File: src/rtl/gate_truth_table_scanner_pkg.sv
// gate_scan_pkg: shared types and helpers for the gate truth-table scanner.
//   state_e    - scanner FSM state encoding (IDLE=0, SETTLE=1, SAMPLE=2, DONE=3)
//   popcount16 - number of set bits in a 16-bit vector (tables are at most 16 wide)
package gate_scan_pkg;

  typedef enum logic [1:0] {
    ST_IDLE   = 2'd0,
    ST_SETTLE = 2'd1,
    ST_SAMPLE = 2'd2,
    ST_DONE   = 2'd3
  } state_e;

  function automatic logic [4:0] popcount16(input logic [15:0] v);
    logic [4:0] c;
    c = '0;
    for (int i = 0; i < 16; i++) c = c + {4'b0, v[i]};
    return c;
  endfunction

endpackage

File: src/rtl/gate_truth_table_scanner_settle_timer.sv
// settle_timer: loadable down-counter with a zero flag.
//   clk, rst : clock, async active-high reset (count clears to 0)
//   load     : load cnt_in (takes priority over dec)
//   dec      : decrement by one
//   cnt_in   : load value
//   zero     : count is zero
module settle_timer #(
  parameter int W = 2
) (
  input  logic         clk,
  input  logic         rst,
  input  logic         load,
  input  logic         dec,
  input  logic [W-1:0] cnt_in,
  output logic         zero
);

  logic [W-1:0] cnt_q, cnt_d;

  always_comb begin
    cnt_d = cnt_q;
    if (load)     cnt_d = cnt_in;
    else if (dec) cnt_d = cnt_q - 1'b1;
  end

  always_ff @(posedge clk or posedge rst) begin
    if (rst) cnt_q <= '0;
    else     cnt_q <= cnt_d;
  end

  assign zero = (cnt_q == '0);

endmodule

File: src/rtl/gate_truth_table_scanner.sv
// gate_truth_table_scanner: walks every input vector of a single-output gate,
// holds each for SETTLE cycles, samples the gate output, and compares the
// assembled truth table against EXPECT.
//   clk, rst  : clock, async active-high reset
//   start     : scan request, honoured only in IDLE
//   stim      : vector driven to the gate under test
//   resp      : gate output
//   busy      : scan in progress (accept through the cycle before done)
//   done      : one-cycle completion pulse
//   table_out : measured table, bit i = resp for stim==i
//   pass      : table_out == EXPECT, valid from done until the next accept
//   mis_cnt   : number of table bits differing from EXPECT
module gate_truth_table_scanner
  import gate_scan_pkg::*;
#(
  parameter int                  N_IN   = 2,
  parameter int                  SETTLE = 1,
  parameter logic [(1<<N_IN)-1:0] EXPECT = 4'b1000
) (
  input  logic                   clk,
  input  logic                   rst,
  input  logic                   start,
  output logic [N_IN-1:0]        stim,
  input  logic                   resp,
  output logic                   busy,
  output logic                   done,
  output logic [(1<<N_IN)-1:0]   table_out,
  output logic                   pass,
  output logic [N_IN:0]          mis_cnt
);

  localparam int V  = 1 << N_IN;
  localparam int CW = N_IN + 1;
  // Timer is loaded with SETTLE-1 so SETTLE cycles elapse before zero is seen.
  localparam int TW = (SETTLE > 1) ? $clog2(SETTLE) : 1;
  localparam logic [N_IN-1:0] LAST   = N_IN'(V - 1);
  localparam logic [TW-1:0]   T_LOAD = TW'(SETTLE - 1);

  state_e          state_q, state_d;
  logic [N_IN-1:0] stim_q, stim_d;   // doubles as the vector index
  logic [V-1:0]    table_q, table_d;
  logic            busy_q, busy_d;
  logic            done_q, done_d;
  logic            pass_q, pass_d;
  logic [CW-1:0]   mis_q, mis_d;
  logic            tmr_load, tmr_dec, tmr_zero;
  logic [15:0]     diff;

  settle_timer #(.W(TW)) u_settle_timer (
    .clk    (clk),
    .rst    (rst),
    .load   (tmr_load),
    .dec    (tmr_dec),
    .cnt_in (T_LOAD),
    .zero   (tmr_zero)
  );

  always_comb begin
    state_d  = state_q;
    stim_d   = stim_q;
    table_d  = table_q;
    busy_d   = busy_q;
    done_d   = 1'b0;
    pass_d   = pass_q;
    mis_d    = mis_q;
    tmr_load = 1'b0;
    tmr_dec  = 1'b0;
    diff     = '0;
    diff[V-1:0] = table_q ^ EXPECT;

    case (state_q)
      ST_IDLE: begin
        if (start) begin
          state_d  = ST_SETTLE;
          stim_d   = '0;
          table_d  = '0;
          pass_d   = 1'b0;
          mis_d    = '0;
          busy_d   = 1'b1;
          tmr_load = 1'b1;
        end
      end
      ST_SETTLE: begin
        if (tmr_zero) state_d = ST_SAMPLE;
        else          tmr_dec = 1'b1;
      end
      ST_SAMPLE: begin
        table_d[stim_q] = resp;
        if (stim_q == LAST) begin
          state_d = ST_DONE;
        end else begin
          // stim only moves here, on the way back into SETTLE
          stim_d   = stim_q + 1'b1;
          state_d  = ST_SETTLE;
          tmr_load = 1'b1;
        end
      end
      ST_DONE: begin
        // table_q is final here; results land together with the done pulse
        done_d  = 1'b1;
        busy_d  = 1'b0;
        pass_d  = (table_q == EXPECT);
        mis_d   = CW'(popcount16(diff));
        state_d = ST_IDLE;
      end
      default: state_d = ST_IDLE;
    endcase
  end

  always_ff @(posedge clk or posedge rst) begin
    if (rst) begin
      state_q <= ST_IDLE;
      stim_q  <= '0;
      table_q <= '0;
      busy_q  <= 1'b0;
      done_q  <= 1'b0;
      pass_q  <= 1'b0;
      mis_q   <= '0;
    end else begin
      state_q <= state_d;
      stim_q  <= stim_d;
      table_q <= table_d;
      busy_q  <= busy_d;
      done_q  <= done_d;
      pass_q  <= pass_d;
      mis_q   <= mis_d;
    end
  end

  assign stim      = stim_q;
  assign busy      = busy_q;
  assign done      = done_q;
  assign table_out = table_q;
  assign pass      = pass_q;
  assign mis_cnt   = mis_q;

endmodule
File: config.mk
export PLATFORM = asap7
export DESIGN_NAME = gate_truth_table_scanner
export DESIGN_NICKNAME = d
export VERILOG_FILES = /design/src/rtl/gate_truth_table_scanner_pkg.sv /design/src/rtl/gate_truth_table_scanner_settle_timer.sv /design/src/rtl/gate_truth_table_scanner.sv
export SDC_FILE = /design/constraint.sdc
export NUM_CORES = 1
export LEC_CHECK = 0
export ABC_CLOCK_PERIOD_IN_PS = 275
export BUFFER_PORTS_ARGS = -buffer_cell BUFx4_ASAP7_75t_R
export CAP_MARGIN = 10
export CORE_MARGIN = 1.2
export CORE_UTILIZATION = 55
export CORNER = TC
export CTS_CLUSTER_DIAMETER = 30
export DETAILED_ROUTE_END_ITERATION = 10
export PLACE_DENSITY = 0.79
export SLEW_MARGIN = 30
export SYNTH_ARGS = -nofsm -noshare
export SYNTH_HDL_FRONTEND = slang
export SYNTH_HIERARCHICAL = 1
export SYNTH_MINIMUM_KEEP_SIZE = 0
export SYNTH_SLANG_ARGS = --single-unit
File: constraint.sdc
# times in ps, capacitances in fF
create_clock -name clk -period 275 [get_ports clk]
set_input_delay 55 -clock clk [delete_from_list [all_inputs] [get_ports clk]]
set_output_delay 55 -clock clk [all_outputs]
set_load 1 [all_outputs]
==> flow_summary.json, run 1 <==
{
  "status": "completed",
  "end_kind": "flip-flop",
  "final_hold_viol_count": 0,
  "finalMaxSlewViolations": 0,
  "finalPower_mw": 0.315,
  "cts-htree-levels": 1,
  "final_core_util_pct": 71.5,
  "combPwrFrac_pct": 54.4,
  "wl_m2_um": 78,
  "dp_slack_ps": 22.1,
  "setup_slack_ps": 18.7,
  "first_pass_iters": 2,
  "clk_path_buf_depth": 2,
  "grt_first_pass_wirelength_um": 339,
  "dr_wl_m4_um": 15,
  "synth_cell_types": 30,
  "ant_nets": 0,
  "drc": 0,
  "p_leak_nw": 11.7,
  "dieArea_um2": 51.9,
  "cts-resized-gates": 0,
  "cp.arrival_ps": 294,
  "final_cell_area_um2": 15.6,
  "clk_pin_slew_ps": 27,
  "drv_cap": 0,
  "drive_above_1_share_pct": 37.6,
  "timing.rr.start": "table_out[1]$_DFFE_PP0P_",
  "wl_per_cell_um": 1.28,
  "tns_ps": 0,
  "die_x_um": 7.20,
  "dr_wl_m3_um": 91,
  "max-vdd-ir-drop_mv": 6.46,
  "synth_area_um2": 12.7,
  "ios": 16,
  "path_max_fanout": 3,
  "final_cell_mix": "DFFASRHQNx1, TIEHIx1, BUFx4, INVx1, AO21x2",
  "intPower_mw": 0.187,
  "p_sw_share_pct": 40.6,
  "final_nets": 123,
  "setup_viol_count_final": 0,
  "hold_buffers": 0,
  "grt_max_degree": 15,
  "core_area_um2": 21.8,
  "dpl.hpwl_um": 157,
  "rrSetupSlack_ps": 19,
  "die_h_um": 7.20,
  "fillCellCount": 117,
  "min_period_ps": 256,
  "postCtsSetupRepairBufs": 0,
  "drt_iter0_markers": 7,
  "vias_per_cell": 5.46,
  "ys_seq_area_share_pct": 44.8,
  "ctsRootBufferMaster": "BUFx2",
  "io_buffers": 15,
  "p_seq_share_pct": 34.7,
  "wirelength_um": 193,
  "clock_sinks": 15,
  "antenna_cells": 0,
  "grt_usage_pct": 5.19,
  "p_sw_mw": 0.128,
  "reg2reg_to": "mis_cnt[1]$_DFFE_PP0P_",
  "rsz0062_at_grt": "false",
  "syn_to_final_growth_pct": 23.0,
  "netlist_instances": 87,
  "place.gp.congestion": 0.473,
  "grt_pass1_vias": 797,
  "vias": 824,
  "clock-skew-final_ps": 3.78,
  "yosys_warnings": 33,
  "worst_slew_pin_slew_ps": 118,
  "holdCritPathClass": "input port to async pin",
  "slew_headroom_pct": 63.2,
  "clock_latency_ps": 43,
  "initial_core_util_pct": 58.2,
  "clkPwrFrac_pct": 11.0,
  "cts_inserted_buffers": 3,
  "ys_ff_latch": 15,
  "required_ps": 312,
  "worst-r2r-cell-count": 4,
  "critPathKind": "flip-flop to flip-flop",
  "avgSynthCellArea_um2": 0.146,
  "rows": 17,
  "postPlaceCellArea_um2": 15.3,
  "finalCritPeriodShare_pct": 93.2,
  "p_per_area_mw_per_mm2": 20200,
  "critPathLaunchType": "flip-flop",
  "grt_remaining_overflow": 0,
  "cts_tree": "built",
  "fmax_ghz": 3.90
}
synthesized netlist by cell type:
library cell / instances / area share (%)
AND2x2: 4 / 2.8
AND3x1: 4 / 2.8
AND3x4: 1 / 1.6
AND4x1: 1 / 0.80
AND5x1: 3 / 2.8
AO21x1: 1 / 0.69
AO21x2: 6 / 4.8
AO32x1: 2 / 1.8
BUFx12f: 1 / 2.1
BUFx3: 1 / 0.69
BUFx6f: 2 / 2.3
DFFASRHQNx1: 15 / 45
FAx1: 1 / 1.6
INVx1: 13 / 4.5
INVx2: 3 / 1.4
INVx4: 1 / 0.69
INVx5: 1 / 0.80
NAND2x1: 3 / 2.1
NAND3x2: 1 / 2.3
NOR2x1: 1 / 0.69
OA21x2: 2 / 1.6
OA31x2: 1 / 1.7
OAI21x1: 4 / 3.7
OR2x2: 2 / 1.4
OR3x1: 4 / 2.8
OR4x1: 4 / 3.2
TIEHIx1: 2 / 0.69
TIELOx1: 1 / 0.34
XOR2x1: 1 / 1.4
XOR2x2: 1 / 1.3
state kept, by name (all words and copies together) (netlist names):
register and count:
pass 1, done 1, table_out 4, state_q 2
u_settle_timer/cnt_q 1, stim 2, busy 1, mis_cnt 3
how the worst max path moves through the flow:
stage	from	to	slack (ps)	cells after the start
6_report	table_out[1]$_DFFE_PP0P_	mis_cnt[1]$_DFFE_PP0P_	19	4
2_1_floorplan	table_out[1]$_DFFE_PP0P_	mis_cnt[0]$_DFFE_PP0P_	33	4
5_1_grt	table_out[0]$_DFFE_PP0P_	mis_cnt[1]$_DFFE_PP0P_	7	4
4_1_cts	table_out[1]$_DFFE_PP0P_	mis_cnt[1]$_DFFE_PP0P_	19	4
3_3_place_gp	table_out[1]$_DFFE_PP0P_	mis_cnt[0]$_DFFE_PP0P_	27	4
3_5_place_dp	table_out[1]$_DFFE_PP0P_	mis_cnt[0]$_DFFE_PP0P_	22	4
final cells by class:
class / instances / area, um2 / share of cell area [%]
flip-flops and latches: 15 / 5.69 / 36.4
tie cells: 16 / 0.700 / 4.49
well taps: 34 / 0.991 / 6.36
inverters: 18 / 0.933 / 5.98
multi-input cells: 47 / 5.29 / 33.9
clock buffers: 4 / 0.292 / 1.87
repair buffers: 17 / 1.71 / 10.9
through the flow:
step | instances | hold slack [ps]
after floorplan | 100 | 37.4
after global placement | 147 | 62.8
after detailed placement | 147 | 63.0
after CTS | 151 | 12.8
after global routing | 151 | 10.7
final | 151 | 13.4
power by group through the flow:
| stage | Sequential, mW | Combinational, mW | Clock (mW) |
|---|---|---|---|
| floorplan | 0.0959 | 0.163 | 0 |
| global placement | 0.111 | 0.170 | 0 |
| detailed placement | 0.111 | 0.171 | 0 |
| CTS | 0.109 | 0.172 | 0.0350 |
| global route | 0.111 | 0.181 | 0.0373 |
| finish | 0.109 | 0.171 | 0.0345 |
per-layer routing:
layer	vias up	GRT usage (%)	share of wire, %
M1	324	-	-
M2	438	11.4	40
M3	54	9.84	47
M4	8	1.56	7.8
M5	0	2.78	3.6
M6	0	0	0
M7	-	0	0
kinds of logic (layout without fill, tap and decap cells):
group	after synthesis	after routing	synth area share [%]
simple gates	28	28	23.1
flops	15	15	44.8
xor+xnor	2	2	2.64
other cells	3	16	1.03
buf+inv	22	39	12.4
fa+ha+maj	1	1	1.61
compound gates	16	16	14.4
worst max-delay path, stage by stage (launching register included):
cell         delay (ps)
DFFASRHQNx1          65
INVx1                25
FAx1                 82
OR3x1                47
AO32x1               32
No activity file was read; power rests on OpenSTA's default activity.
==> run 2: changes to the inputs <==
--- a/config.mk
+++ b/config.mk
@@ -5,15 +5,16 @@
 export SDC_FILE = /design/constraint.sdc
 export NUM_CORES = 1
 export LEC_CHECK = 0
-export ABC_CLOCK_PERIOD_IN_PS = 275
+export ABC_CLOCK_PERIOD_IN_PS = 220
 export BUFFER_PORTS_ARGS = -buffer_cell BUFx4_ASAP7_75t_R
 export CAP_MARGIN = 10
+export CORE_ASPECT_RATIO = 1.1
 export CORE_MARGIN = 1.2
-export CORE_UTILIZATION = 55
+export CORE_UTILIZATION = 50
 export CORNER = TC
 export CTS_CLUSTER_DIAMETER = 30
 export DETAILED_ROUTE_END_ITERATION = 10
-export PLACE_DENSITY = 0.79
+export PLACE_DENSITY = 0.76
 export SLEW_MARGIN = 30
 export SYNTH_ARGS = -nofsm -noshare
 export SYNTH_HDL_FRONTEND = slang
==> constraint.sdc (replaced) <==
# times in ps, capacitances in fF
create_clock -name clk -period 220 [get_ports clk]
set_input_delay 44 -clock clk [delete_from_list [all_inputs] [get_ports clk]]
set_output_delay 44 -clock clk [all_outputs]
set_load 1 [all_outputs]
==> run 2 against run 1 <==
The flow now finishes with violations (negative setup slack). Clock power up 28%. Setup slack worse by 25 ps. Routed wire length up 18%. Non-clock buffer count up 9. Sequential power up 10%. Core utilization down 3.4 points. Critical path depth up 1. Clock skew down 0.69 ps. Worst hold slack better by 5.2 ps. Die area up 6.7%. Combinational power up 57%. Clock-buffer cell count unchanged. Critical path type unchanged. Largest cell class unchanged. Largest power group unchanged.
==> flow_summary.json, run 2 (same netlist as run 1, synthesis figures left out) <==
{
  "antenna_cells": 0,
  "largest_reg_flops": 4,
  "first_pass_iters": 2,
  "place.gp.congestion": 0.472,
  "clock_latency_ps": 43,
  "drc": 0,
  "holdCritPathClass": "input port to async pin",
  "crit_path_end": "mis_cnt[1]$_DFFE_PP0P_",
  "hold_ws_ps": 18.7,
  "ios": 16,
  "rsz0062_at_grt": "true",
  "fin_cells": 164,
  "initial_core_util_pct": 52.0,
  "rows": 19,
  "grt_usage_pct": 5.66,
  "dp_slack_ps": -22.8,
  "final_nets": 132,
  "timing.rr.start": "table_out[0]$_DFFE_PP0P_",
  "p_per_area_mw_per_mm2": 26000,
  "required_ps": 259,
  "critPathKind": "flip-flop to flip-flop",
  "path_buf_inv": 2,
  "cts-htree-levels": 1,
  "violations": "negative setup slack",
  "rrSetupSlack_ps": -6,
  "wirelength_um": 228,
  "fmax_ghz": 4.42,
  "cp.arrival_ps": 265,
  "die_h_um": 7.68,
  "status": "complete, but fails checks",
  "cts_inserted_buffers": 3,
  "io_buffers": 15,
  "fillCellCount": 150,
  "worst_slew_pin_slew_ps": 118,
  "finalMaxSlewViolations": 0,
  "clk_path_buf_depth": 2,
  "worst-r2r-cell-count": 5,
  "setup_slack_ps": -6.05,
  "dieArea_um2": 55.3,
  "grt_max_degree": 15,
  "setup_viol_count_final": 2,
  "drt_iter0_markers": 16,
  "placed_cells": 153,
  "end_kind": "flip-flop",
  "path_delay_family": "flip-flops",
  "p_leak_nw": 13.3,
  "reg2reg_to": "mis_cnt[1]$_DFFE_PP0P_",
  "drv_cap": 0,
  "slowest_stage": "DFFASRHQNx1",
  "vias_per_cell": 5.43,
  "syn_to_final_growth_pct": 30.9,
  "grt_pass1_vias": 886,
  "critPathLaunchType": "flip-flop",
  "max-vdd-ir-drop_mv": 9.95,
  "final_cell_mix": "DFFASRHQNx1, TIEHIx1, BUFx4, INVx1, BUFx3",
  "grt_first_pass_wirelength_um": 397,
  "min_period_ps": 226,
  "vias": 891,
  "crit_chain": "INVx2 > FAx1 > BUFx3 > OR3x1 > AO32x1",
  "cpPeakStageDelay_ps": 67,
  "slew_headroom_pct": 63.0,
  "cts_tree": "built",
  "ant_nets": 0,
  "clock-skew-final_ps": 3.10,
  "grt_remaining_overflow": 0,
  "finalCritPeriodShare_pct": 103,
  "path_max_fanout": 3,
  "clock_sinks": 15,
  "clk_pin_slew_ps": 27,
  "worst-path-stages": 5,
  "core_area_um2": 24.4,
  "wl_per_cell_um": 1.39,
  "dpl.hpwl_um": 168,
  "drive_above_1_share_pct": 43.7,
  "final_hold_viol_count": 0,
  "crit_start": "table_out[0]$_DFFE_PP0P_",
  "ctsRootBufferMaster": "BUFx2",
  "die_x_um": 7.20
}
run 2: stage by stage:
step | TNS (ps) | util [%] | area [um2] | power, mW
2_1_floorplan | -36.2 | - | 13.3 | 0.325
3_3_place_gp | -49.7 | 64.4 | 15.7 | 0.361
3_5_place_dp | -67.5 | 64.4 | 15.7 | 0.365
4_1_cts | -2.83 | 67.0 | 16.3 | 0.426
5_1_grt | -33.5 | 68.1 | 16.6 | 0.451
6_report | -9.77 | 68.1 | 16.6 | 0.433
run 2: final cells by class:
type / instances / area (um2) / area share (%)
tie: 16 / 0.700 / 4.21
sequential: 15 / 5.69 / 34.2
timing repair buffer: 26 / 2.57 / 15.5
inverter: 18 / 0.962 / 5.79
multi-input combinational: 47 / 5.29 / 31.9
tap: 38 / 1.11 / 6.67
clock buffer: 4 / 0.292 / 1.76
run 2: how the worst min path moves through the flow:
stage               start                               end  slack, ps  cells past startpoint
floorplan             rst  u_settle_timer/cnt_q$_DFFE_PP0P_         26                      1
finish                rst  u_settle_timer/cnt_q$_DFFE_PP0P_         19                      3
global route          rst  u_settle_timer/cnt_q$_DFFE_PP0P_         17                      3
CTS                   rst  u_settle_timer/cnt_q$_DFFE_PP0P_          2                      2
global placement      rst  u_settle_timer/cnt_q$_DFFE_PP0P_         52                      2
detailed placement    rst  u_settle_timer/cnt_q$_DFFE_PP0P_         52                      2
run 2: what timing repair did:
item                       in CTS  in global routing
setup buffers                   4                  2
setup endpoints to repair       5                  6
resized for setup               0                  2
hold endpoints to repair        0                  1
pin swaps                       2                  1
hold buffers                    0                  1
run 2: layer usage:
layer / track usage [%] / share of wire [%] / wire, um / vias to the layer above
M1: - / - / - / 342
M2: 10.9 / 36 / 81 / 488
M3: 12.3 / 52 / 118 / 53
M4: 1.46 / 7.0 / 16 / 8
M5: 2.85 / 5.3 / 12 / 0
M6: 0 / 0 / 0 / 0
M7: 0 / 0 / 0 / -
run 2: tightest hold or removal path: cells and delay by family:
family                 cells  cell delay (ps)
buffers and inverters      3               48
run 2: report_power, final:
part	internal (mW)	total, mW	switching (mW)
combinational	0.138	0.269	0.131
clock	0.0185	0.0440	0.0255
sequential	0.103	0.120	0.0165
